`config.mk`:
```
export PLATFORM = ihp-sg13g2
export DESIGN_NAME = cntry_car_detector
export DESIGN_NICKNAME = d
export VERILOG_FILES = /design/src/rtl/cntry_car_detector.sv
export SDC_FILE = /design/constraint.sdc
export NUM_CORES = 1
export LEC_CHECK = 0
export ABC_AREA = 1
export BUFFER_PORTS_ARGS = -buffer_cell sg13g2_buf_2
export CORE_AREA = 18 18 81 84
export CTS_CLUSTER_DIAMETER = 40
export DETAILED_ROUTE_END_ITERATION = 12
export DIE_AREA = 0 0 99 102
export GPL_TIMING_DRIVEN = 0
export PLACE_DENSITY = 0.72
export SLEW_MARGIN = 20
export SYNTH_ARGS = -nofsm -noshare
export SYNTH_HDL_FRONTEND = slang
export SYNTH_SLANG_ARGS = --single-unit
```
`constraint.sdc`:
```
create_clock -name clock -period 2.7 [get_ports clock]
set_input_delay 0.135 -clock clock [delete_from_list [all_inputs] [get_ports clock]]
set_output_delay 0.135 -clock clock [all_outputs]
set_load 0.01 [all_outputs]
```
`src/rtl/cntry_car_detector.sv`:
```
// Country-road vehicle detector: synchronises, debounces and queues loop arrivals,
// retires them on GREEN, and drives car_on_cntry. Optional stuck-loop monitor: STUCK_DETECT_EN.
module cntry_car_detector #(
    parameter int unsigned DEBOUNCE_CYCLES = 3,
    parameter int unsigned CNT_W           = 4,
    parameter int unsigned DEPART_CYCLES   = 2,
    parameter int unsigned STUCK_CYCLES    = 64
) (
    input  logic             clock,
    input  logic             clear_n,
    input  logic             loop_raw,
    input  logic [1:0]       cntry_sig,
    output logic             car_on_cntry,
    output logic [CNT_W-1:0] queue_count,
    output logic [1:0]       det_state,
    output logic             overflow,
    output logic             stuck_fault
);

    typedef enum logic [1:0] {
        IDLE    = 2'd0,
        WAITING = 2'd1,
        SERVING = 2'd2
    } state_e;

    localparam logic [1:0]       SIG_GREEN = 2'd2;
    localparam logic [3:0]       DB_LAST   = 4'(DEBOUNCE_CYCLES - 1);
    localparam logic [7:0]       DEP_LAST  = 8'(DEPART_CYCLES - 1);
    localparam logic [CNT_W-1:0] CNT_MAX   = '1;

    logic             s1_q, s2_q;
    logic             filt_q, filt_d, filt_dly_q;
    logic [3:0]       db_cnt_q, db_cnt_d;
    logic [7:0]       dep_cnt_q, dep_cnt_d;
    logic [CNT_W-1:0] cnt_q, cnt_d;
    logic             ovf_q, ovf_d;
    state_e           state_q, state_d;
    logic             green, arrive, depart, arrive_ok, queue_busy;

    always_ff @(posedge clock or negedge clear_n) begin
        if (!clear_n) begin
            s1_q       <= 1'b0;
            s2_q       <= 1'b0;
            filt_q     <= 1'b0;
            filt_dly_q <= 1'b0;
            db_cnt_q   <= '0;
            dep_cnt_q  <= '0;
            cnt_q      <= '0;
            ovf_q      <= 1'b0;
        end else begin
            s1_q       <= loop_raw;
            s2_q       <= s1_q;
            filt_q     <= filt_d;
            filt_dly_q <= filt_q;
            db_cnt_q   <= db_cnt_d;
            dep_cnt_q  <= dep_cnt_d;
            cnt_q      <= cnt_d;
            ovf_q      <= ovf_d;
        end
    end

    // Filtered level flips only after DEBOUNCE_CYCLES consecutive disagreeing samples.
    always_comb begin
        filt_d   = filt_q;
        db_cnt_d = '0;
        if (s2_q != filt_q) begin
            if (db_cnt_q == DB_LAST) begin
                filt_d = ~filt_q;
            end else begin
                db_cnt_d = db_cnt_q + 4'd1;
            end
        end
    end

    assign green      = (cntry_sig == SIG_GREEN);
    assign queue_busy = (cnt_q != '0);
    assign arrive     = filt_q & ~filt_dly_q & arrive_ok;
    assign depart     = green & queue_busy & (dep_cnt_q == DEP_LAST);

    always_comb begin
        dep_cnt_d = '0;
        if (green && queue_busy && !depart) begin
            dep_cnt_d = dep_cnt_q + 8'd1;
        end
    end

    always_comb begin
        cnt_d = cnt_q;
        ovf_d = ovf_q;
        if (arrive && !depart) begin
            if (cnt_q == CNT_MAX) begin
                ovf_d = 1'b1;
            end else begin
                cnt_d = cnt_q + 1'b1;
            end
        end else if (depart && !arrive) begin
            cnt_d = cnt_q - 1'b1;
        end
    end

    always_ff @(posedge clock or negedge clear_n) begin
        if (!clear_n) begin
            state_q <= IDLE;
        end else begin
            state_q <= state_d;
        end
    end

    // Transitions look at the count being written this cycle, not the current one.
    always_comb begin
        state_d = state_q;
        if (cnt_d == '0) begin
            state_d = IDLE;
        end else if (green) begin
            state_d = SERVING;
        end else begin
            state_d = WAITING;
        end
    end

    always_comb begin
        det_state = state_q;
    end

    assign queue_count = cnt_q;
    assign overflow    = ovf_q;

`ifdef STUCK_DETECT_EN
    localparam int unsigned       SC_W     = $clog2(STUCK_CYCLES + 1);
    localparam logic [SC_W-1:0]   SC_LIMIT = SC_W'(STUCK_CYCLES);

    logic [SC_W-1:0] sc_cnt_q, sc_cnt_d;
    logic            stuck_q, stuck_d;

    always_comb begin
        sc_cnt_d = '0;
        stuck_d  = 1'b0;
        if (filt_q) begin
            sc_cnt_d = (sc_cnt_q == SC_LIMIT) ? sc_cnt_q : sc_cnt_q + 1'b1;
            stuck_d  = (sc_cnt_d == SC_LIMIT);
        end
    end

    always_ff @(posedge clock or negedge clear_n) begin
        if (!clear_n) begin
            sc_cnt_q <= '0;
            stuck_q  <= 1'b0;
        end else begin
            sc_cnt_q <= sc_cnt_d;
            stuck_q  <= stuck_d;
        end
    end

    // Gated by filt so the flag drops in the same cycle the loop releases.
    assign stuck_fault  = stuck_q & filt_q;
    assign arrive_ok    = ~stuck_fault;
    assign car_on_cntry = queue_busy | stuck_fault;
`else
    assign stuck_fault  = 1'b0;
    assign arrive_ok    = 1'b1;
    assign car_on_cntry = queue_busy;
`endif

endmodule

```
==> results of run 1 <==
through the flow:
step	instance area [µm²]	util, %
6_report	2160	53.8
2_1_floorplan	1950	-
5_1_grt	2160	53.8
3_3_place_gp	2060	51.4
4_1_cts	2140	53.4
3_5_place_dp	2090	52.2
layout make-up:
cell class	instances	area, µm²	area share, %
Clock buffer	5	45.4	2.10
Tie cell	1	7.26	0.336
Multi-Input combinational cell	81	691	32.0
Sequential cell	23	1130	52.2
Timing Repair Buffer	17	154	7.14
Clock inverter	1	5.44	0.252
Buffer	1	7.26	0.336
Inverter	22	122	5.63
state kept, by name, indices dropped and copies added, names as in the netlist:
register,count
dep_cnt_q,8
db_cnt_q,4
queue_count,4
det_state,2
filt_dly_q,1
filt_q,1
overflow,1
s1_q,1
s2_q,1
metal layers:
metal   wire length [µm]  vias to the layer above  GRT usage [%]  share of wire [%]
Metal4                 7                        0              0               0.26
Metal2              1620                      350           11.3                 60
Metal5                 0                        -              0                  0
Metal1                 -                      455              -                  -
Metal3              1050                        2           6.28                 39
synthesized netlist by cell type:
cell type,n
nor2b_2,1
xor2_1,1
or2_1,1
inv_1,21
tielo,1
a21oi_1,6
nand2_1,25
nand3_1,4
and2_1,1
a21oi_2,1
buf_1,1
mux2_1,1
o21ai_1,3
nor2_1,18
nand2_2,1
nor2b_1,2
nand4_1,2
nand2b_1,3
nor2_2,3
nor3_1,8
inv_2,1
dfrbpq_1,23
kinds of logic (layout without fill, tap and decap cells):
group                     count (synthesis)  after routing  share of synthesized area [%]
AOI/OAI and AO/OA                        10             10                           4.92
and+or+nand+nor                          69             69                           28.8
muxes                                     1              1                          0.929
other                                     1              1                          0.371
buffers and inverters                    23             46                           6.59
DFF                                      23             23                           57.7
xor gates and xnor gates                  1              1                          0.743
what timing repair did:
| action | in CTS | in global routing |
|---|---|---|
| hold buffers | 0 | 1 |
| hold endpoints to repair | 0 | 1 |
| gates resized for setup | 0 | 0 |
where the power goes:
| group | internal (mW) | total, mW | switching, mW |
|---|---|---|---|
| clock | 0.0381 | 0.105 | 0.0664 |
| combinational | 0.0746 | 0.173 | 0.0979 |
| sequential | 0.535 | 0.567 | 0.0322 |
| total | 0.647 | 0.844 | 0.197 |
critical path, stage by stage (launching register included):
cell and delay (ns):
dfrbpq_1 0.23, inv_1 0.05, nor2_2 0.04, nand2_1 0.06, nor2_2 0.08, nand3_1 0.17
nand3_1 0.08, nand2_1 0.09, nor2_1 0.07, nor2b_2 0.12, a21oi_1 0.06
final timing paths:
path                       cells past startpoint  slack, ns        endpoint
max                                           10       1.53    det_state[1]
min in group asynchronous                      2       0.27  queue_count[0]
max in group asynchronous                      3       2.14    dep_cnt_q[7]
max reg2reg                                   10       1.53    det_state[1]
min reg2reg                                    0       0.19            s2_q
min                                            3       0.12    det_state[1]
==> impl_metrics.yaml, run 1 <==
placed_design:
  dp.cells: 144
  hpwl_mm: 2.10
  place_congestion: 0.469
  pre_cts_ws_ns: 1.56
  port_buffers: 12
yosys:
  netlist_instances: 128
  synth_area_um2: 1950
  synth_top_area_share_pct: 57.7
  ys_types: 22
  synth_area_per_cell_um2: 15.3
  syn_nets: 133
  ys_ff_latch: 23
  synth_top_area_cell: "dfrbpq_1"
  synth.yosys.seq_area_share_pct: 57.7
  ys_warn_count: 1
  synth_area_leaders: "dfrbpq_1 (58%), nand2_1 (9.3%), nor2_1 (6.7%), inv_1 (5.8%), nor3_1 (3.7%)"
route:
  drt_iter0_markers: 29
  wl_per_cell_um: 17.7
  vias: 807
  vias_per_cell: 5.34
  remaining_drc_errors: 0
  firstDrtPassIters: 4
  antenna_left: 0
  wl_mm: 2.68
hold_path:
  hold_class: "in -> reg"
  hp-start: "cntry_sig[1]"
sta:
  hold_viol_final: 0
  rsz0062_at_grt: "false"
  worstMarginPinSlew_ns: 0.220
  finalCriticalPeriod_ns: 1.17
  setup_violations: 0
  slew_headroom_pct: 91.2
  max_freq_ghz: 0.854
  slew_viol_final: 0
  finalClockSkew_ns: 0.0102
  finalCritPeriodShare_pct: 43.4
  whs_ns: 0.123
  drv_fanout: 0
  finalWorstSetupSlack_ns: 1.53
  setup_tns_ns: 0
setup_path:
  timing_worst_setup_path_type: "reg -> reg"
  crit_arrival_ns: 1.25
  endpoint_kind: "register"
  crit_fanout: 4
  crit_path_start: "dep_cnt_q[0]"
  critPathLaunchType: "register"
  worstReg2RegStart: "dep_cnt_q[0]"
  cp.required_ns: 2.78
clock_tree:
  cts_setup_buffers: 0
  cts.path.max_buffers: 2
  cts_root_buf: "buf_2"
  clkTransAtPathRegs_ns: 0.07
  h-tree-depth: 2
  clock_latency_ns: 0.20
  clock-sinks: 23
  numCtsBuffers: 5
  cts_tree: "built"
floorplan:
  ioPinCount: 14
  num_rows: 17
  core_um2: 4010
  die_y_um: 102
  die_w_um: 99
  taps: 0
  dieArea_um2: 10100
  start_util_pct: 48.7
global_routing:
  grt_pass1_wl_mm: 4.69
  grt_overflow_total: 0
  grt_pass1_vias: 804
  grt_usage_pct: 4.27
  antenna_found_initial: 0
  grt_max_degree: 9
final_layout:
  nNetsFinal: 157
  area_growth_pct: 10.5
  diodes: 0
  stdcell_count: 151
  mostFrequentLayoutCell: "nand2_1"
  drive_gt1_share_pct: 15.9
  fillers: 224
  mostFrequentLayoutCells: "nand2_1 (25), dfrbpq_1 (23), inv_1 (22)"
power_and_ir_drop:
  p_per_area_nw_per_um2: 391
  vdd_ir_drop_max_mv: 4.21
  leakagePower_nw: 125
  power.total_mw: 0.844
status:
  status: "complete, no violations"
flow_run:
  drv_cap: 0
Power figures use the tool's default switching activity.
==> run 2, diff against run 1 <==
==> constraint.sdc (replaced) <==
create_clock -name clock -period 1.2 [get_ports clock]
set_input_delay 0.06 -clock clock [delete_from_list [all_inputs] [get_ports clock]]
set_output_delay 0.06 -clock clock [all_outputs]
set_load 0.01 [all_outputs]
==> impl_metrics.yaml, run 2 (same netlist as run 1, synthesis figures left out) <==
setup_path:
  worstReg2RegStart: "dep_cnt_q[0]"
  reg2reg_setup_slack_ns: -0.006
  endpoint_kind: "register"
  crit_fanout: 4
  rr_endpoint: "det_state[0]"
  cp.required_ns: 1.28
  critPathLaunchType: "register"
  crit_path_start: "dep_cnt_q[0]"
  crit_arrival_ns: 1.29
  timing_worst_setup_path_type: "reg -> reg"
  r2r_cells: 12
power_and_ir_drop:
  switching_share_pct: 24.4
  p_comb_share_pct: 22.0
  netSwitchingPower_mw: 0.474
  seqPwrFrac_pct: 65.8
  vdd_ir_drop_max_mv: 10.0
  leakagePower_nw: 119
  p_per_area_nw_per_um2: 866
  power.total_mw: 1.95
  clockPowerShare_pct: 12.1
  p_int_mw: 1.47
route:
  firstDrtPassIters: 4
  drt_iter0_markers: 39
  wl_per_cell_um: 18.3
  vias_per_cell: 5.38
  wl_mm: 2.85
  remaining_drc_errors: 0
  vias: 839
  antenna_left: 0
final_layout:
  area_growth_pct: 15.0
  largest_reg_flops: 8
  fillers: 228
  regArea_um2: 1140
  mostFrequentLayoutCell: "nand2_1"
  multi_input_area_um2: 722
  top_register: "dep_cnt_q"
  mostFrequentLayoutCells: "nand2_1 (22), inv_1 (17), buf_2 (17)"
  stdcell_count: 156
  diodes: 0
  drive_gt1_share_pct: 28.2
  nNetsFinal: 162
global_routing:
  grt_usage_pct: 4.29
  antenna_found_initial: 0
  top_usage_layer: "Metal2"
  metal3_usage_pct: 6.32
  grt_pass1_vias: 809
  grt_max_degree: 9
  grt_use_metal4_pct: 0
  grt_overflow_total: 0
  grt_pass1_wl_mm: 4.72
  grt_util_metal2_pct: 11.3
hold_path:
  hp-start: "cntry_sig[1]"
  hold_path_end: "det_state[1]"
  hold_class: "in -> reg"
  holdPathStages: 3
floorplan:
  core_um2: 4010
  die_w_um: 99
  taps: 0
  start_util_pct: 48.7
  die_y_um: 102
  num_rows: 17
  ioPinCount: 14
  dieArea_um2: 10100
clock_tree:
  cts.path.max_buffers: 2
  cts_tree: "built"
  numCtsBuffers: 5
  clock-sinks: 23
  clkTransAtPathRegs_ns: 0.07
  h-tree-depth: 2
  clock_latency_ns: 0.20
  cts_root_buf: "buf_2"
sta:
  max_freq_ghz: 0.829
  drv_fanout: 0
  hold_viol_final: 0
  rsz0062_at_grt: "true"
  finalWorstSetupSlack_ns: -0.00614
  finalCritPeriodShare_pct: 101
  slew_headroom_pct: 91.2
  finalClockSkew_ns: 0.0101
  worstMarginPinSlew_ns: 0.221
  slew_viol_final: 0
  setup_violations: 1
  finalCriticalPeriod_ns: 1.21
placed_design:
  place_congestion: 0.469
  port_buffers: 12
  dp.cells: 144
  hpwl_mm: 2.10
status:
  violations: "setup timing"
  status: "finished, violations left"
flow_run:
  drv_cap: 0
[run 2: what timing repair did]
action,4_1_cts,5_1_grt
resized for setup,0,20
endpoints found under the setup margin,0,5
hold buffers,1,0
setup buffers,0,5
hold endpoints to repair,1,0
[run 2: worst max path at each step]
stage / to / slack, ns / depth (start not counted)
2_1_floorplan: det_state[0] / 0.21 / 8
3_3_place_gp: det_state[0] / 0.09 / 10
3_5_place_dp: det_state[0] / 0.06 / 10
4_1_cts: det_state[0] / 0.03 / 10
5_1_grt: det_state[0] / -0.1 / 12
6_report: det_state[0] / -0.006 / 12
[run 2: critical path, cell delays in order, from the launching register on]
cell	delay, ns
dfrbpq_2	0.22
inv_2	0.03
nor2_2	0.05
nand2_2	0.05
nor2_2	0.09
nand3_1	0.19
buf_1	0.11
nand2b_1	0.04
nand2_1	0.07
nand2_2	0.05
nor2_2	0.03
nor2b_2	0.09
a21oi_1	0.06
[run 2: layout make-up]
class                   instances  area share (%)
multi-input cells              81            32.1
flip-flops and latches         23            50.7
repair buffers                 22            8.47
plain buffers                   1           0.323
clock inverters                 1           0.242
clock buffers                   5            2.02
tie cells                       1           0.323
inverters                      22            5.81
[run 2: through the flow]
stage          hold WS, ns  worst slack, ns   TNS, ns  util (%)  instance area (µm²)
6_report            0.0527         -0.00614  -0.00614      56.1                 2250
5_1_grt             0.0372          -0.0997    -0.199      56.1                 2250
4_1_cts             0.0446           0.0258         0      53.8                 2160
3_5_place_dp         0.152           0.0591         0      52.2                 2090
3_3_place_gp         0.152           0.0897         0      51.4                 2060
2_1_floorplan       0.0922            0.208         0         -                 1950
[run 2: layer usage]
metal | wire, µm | share of wire [%]
Metal5 | 0 | 0
Metal4 | 35 | 1.2
Metal3 | 1060 | 37
Metal2 | 1760 | 62
[run 2: power groups by stage]
| stage | clock [mW] | sequential [mW] | combinational (mW) |
|---|---|---|---|
| floorplan | 0 | 1.29 | 0.264 |
| CTS | 0.246 | 1.27 | 0.390 |
| detailed placement | 0 | 1.29 | 0.386 |
| finish | 0.236 | 1.28 | 0.429 |
| global route | 0.279 | 1.30 | 0.482 |
| global placement | 0 | 1.29 | 0.373 |
==> run 3, diff against run 2 <==
--- a/config.mk
+++ b/config.mk
@@ -5,14 +5,14 @@
 export SDC_FILE = /design/constraint.sdc
 export NUM_CORES = 1
 export LEC_CHECK = 0
-export ABC_AREA = 1
 export BUFFER_PORTS_ARGS = -buffer_cell sg13g2_buf_2
 export CORE_AREA = 18 18 81 84
 export CTS_CLUSTER_DIAMETER = 40
 export DETAILED_ROUTE_END_ITERATION = 12
 export DIE_AREA = 0 0 99 102
 export GPL_TIMING_DRIVEN = 0
-export PLACE_DENSITY = 0.72
+export PLACE_DENSITY = 0.77
+export SETUP_SLACK_MARGIN = 0.4
 export SLEW_MARGIN = 20
 export SYNTH_ARGS = -nofsm -noshare
 export SYNTH_HDL_FRONTEND = slang
==> impl_metrics.yaml, run 3 <==
power_and_ir_drop:
  p_per_area_nw_per_um2: 844
  power.total_mw: 2.23
  vdd_ir_drop_max_mv: 7.24
  leakagePower_nw: 103
setup_path:
  r2r_cells: 8
  critPathLaunchType: "register"
  crit_arrival_ns: 1.19
  crit_path_max_incr_delay_ns: 0.20
  reg2reg_setup_slack_ns: 0.06
  cp.required_ns: 1.25
  cp.depth: 8
  crit_chain: "buf_8, buf_16, nor4_2, buf_2, nor2_2, a21oi_2, nand3_1, a221oi_1"
  endpoint_kind: "register"
  path_buf_inv: 3
  crit_family: "buffers and inverters"
  crit_fanout: 4
  timing_worst_setup_path_type: "reg -> reg"
  slowest_stage: "dfrbpq_2"
yosys:
  ys_ff_latch: 23
  synth_area_per_cell_um2: 18.1
  ys_warn_count: 1
  synth_flop_cell: "dfrbpq_1"
  synth_common_cells: "dfrbpq_1 (23), nor2_1 (18), nand2_1 (7), nand3_1 (7), xor2_1 (6)"
  synth_top_area_cell: "dfrbpq_1"
  ys_types: 30
  synth.yosys.seq_area_share_pct: 52.8
  synth_top_area_share_pct: 52.8
  yosysMostFrequentCell: "dfrbpq_1"
  netlist_instances: 118
  synth_area_leaders: "dfrbpq_1 (53%), nor2_1 (6.1%), xor2_1 (4.1%), xnor2_1 (3.4%), buf_8 (3.3%)"
  syn_nets: 123
  synth_area_um2: 2130
floorplan:
  core_um2: 4010
  die_w_um: 99
  start_util_pct: 53.2
  num_rows: 17
  dieArea_um2: 10100
  die_y_um: 102
  ioPinCount: 14
  taps: 0
clock_tree:
  clock-sinks: 23
  h-tree-depth: 2
  numCtsBuffers: 5
  clock_latency_ns: 0.20
  cts_root_buf: "buf_2"
  cts.path.max_buffers: 2
  cts_tree: "built"
  clkTransAtPathRegs_ns: 0.07
route:
  antenna_left: 0
  remaining_drc_errors: 0
  wl_metal3_mm: 1.29
  drt_iter0_markers: 105
  wl_per_cell_um: 20.8
  drt-metal2-wl_mm: 1.85
  firstDrtPassIters: 4
  vias: 946
  wl_metal4_um: 191
  wl_mm: 3.33
  vias_per_cell: 5.91
final_layout:
  mostFrequentLayoutCells: "buf_2 (20), buf_1 (18), dfrbpq_1 (16)"
  utilization_pct: 65.9
  top_register: "dep_cnt_q"
  largest_reg_flops: 8
  drive_gt1_share_pct: 34.4
  mostFrequentLayoutCell: "buf_2"
  diodes: 0
  fillers: 196
  area_growth_pct: 23.8
  stdcell_count: 160
  nNetsFinal: 164
placed_design:
  hpwl_mm: 2.34
  port_buffers: 12
  dp.cells: 137
  place_congestion: 0.457
global_routing:
  grt_pass1_wl_mm: 5.48
  grt_overflow_total: 0
  grt_usage_pct: 5.06
  grt_pass1_vias: 941
  grt_max_degree: 9
  antenna_found_initial: 0
sta:
  finalCriticalPeriod_ns: 1.14
  rsz0062_at_grt: "true"
  slew_viol_final: 0
  worstMarginPinSlew_ns: 0.223
  finalCritPeriodShare_pct: 94.7
  setup_violations: 0
  finalClockSkew_ns: 0.00649
  hold_viol_final: 0
  slew_headroom_pct: 91.1
  max_freq_ghz: 0.880
  drv_fanout: 0
hold_path:
  holdPathStages: 3
  hold_class: "in -> reg"
status:
  status: "complete, no violations"
flow_run:
  drv_cap: 0
[run 3: cell type report]
type,instances,area [µm²],share of cell area (%)
Inverter,5,29.0,1.10
Timing Repair Buffer,34,376,14.2
Multi-Input combinational cell,84,933,35.3
Tie cell,1,7.26,0.275
Sequential cell,23,1140,43.1
Clock inverter,1,5.44,0.206
Buffer,5,92.5,3.50
Clock buffer,7,59.9,2.27
[run 3: logic make-up after synthesis]
logic type,synth area share [%]
xor+xnor,7.48
simple gates,23.7
flops,52.8
mux,1.70
other cells,0.340
buf+inv,5.61
compound gates,8.33
[run 3: per-layer routing]
layer / track usage, % / part of all wire, % / vias up
Metal5: 0 / 0 / -
Metal1: - / - / 495
Metal4: 0.282 / 5.7 / 0
Metal3: 6.99 / 39 / 33
Metal2: 13.7 / 55 / 418
[run 3: final timing paths]
| path | startpoint | endpoint |
|---|---|---|
| setup / recovery | queue_count[2] | queue_count[3] |
| min in group asynchronous | clear_n | queue_count[2] |
| hold / removal | cntry_sig[0] | det_state[0] |
| hold reg to reg | s1_q | s2_q |
| setup reg to reg | queue_count[2] | queue_count[3] |
| max in group asynchronous | clear_n | det_state[1] |
[run 3: report_power, final]
| part | internal [mW] | total, mW | switching (mW) |
|---|---|---|---|
| Clock | 0.104 | 0.263 | 0.159 |
| Sequential | 1.21 | 1.29 | 0.0884 |
| Combinational | 0.372 | 0.672 | 0.299 |
| Total | 1.68 | 2.23 | 0.547 |
[run 3: worst reg2reg max path, stage delays in order, from the launching register on]
cell      delay (ns)
dfrbpq_2        0.20
buf_8           0.08
buf_16          0.07
nor4_2          0.13
buf_2           0.13
nor2_2          0.05
a21oi_2         0.10
nand3_1         0.09
a221oi_1        0.15
[run 3: metrics by stage]
step / hold WS (ns) / cell area, µm² / setup TNS [ns] / setup WS (ns)
after floorplan: 0.0922 / 2160 / 0 / 0.220
after global placement: 0.153 / 2260 / 0 / 0.130
after detailed placement: 0.154 / 2320 / -0.0254 / -0.0254
after CTS: 0.0577 / 2560 / 0 / 0.0978
after global routing: 0.0432 / 2640 / -0.0259 / -0.0259
final: 0.0654 / 2640 / 0 / 0.0641
[run 3: timing repair]
| action | CTS | global route |
|---|---|---|
| endpoints found under the setup margin | 16 | 17 |
| resized for setup | 16 | 6 |
| pin swaps | 12 | 5 |
| setup buffers | 9 | 5 |
| endpoints found under the hold margin | 1 | 0 |
| hold buffers | 1 | 0 |
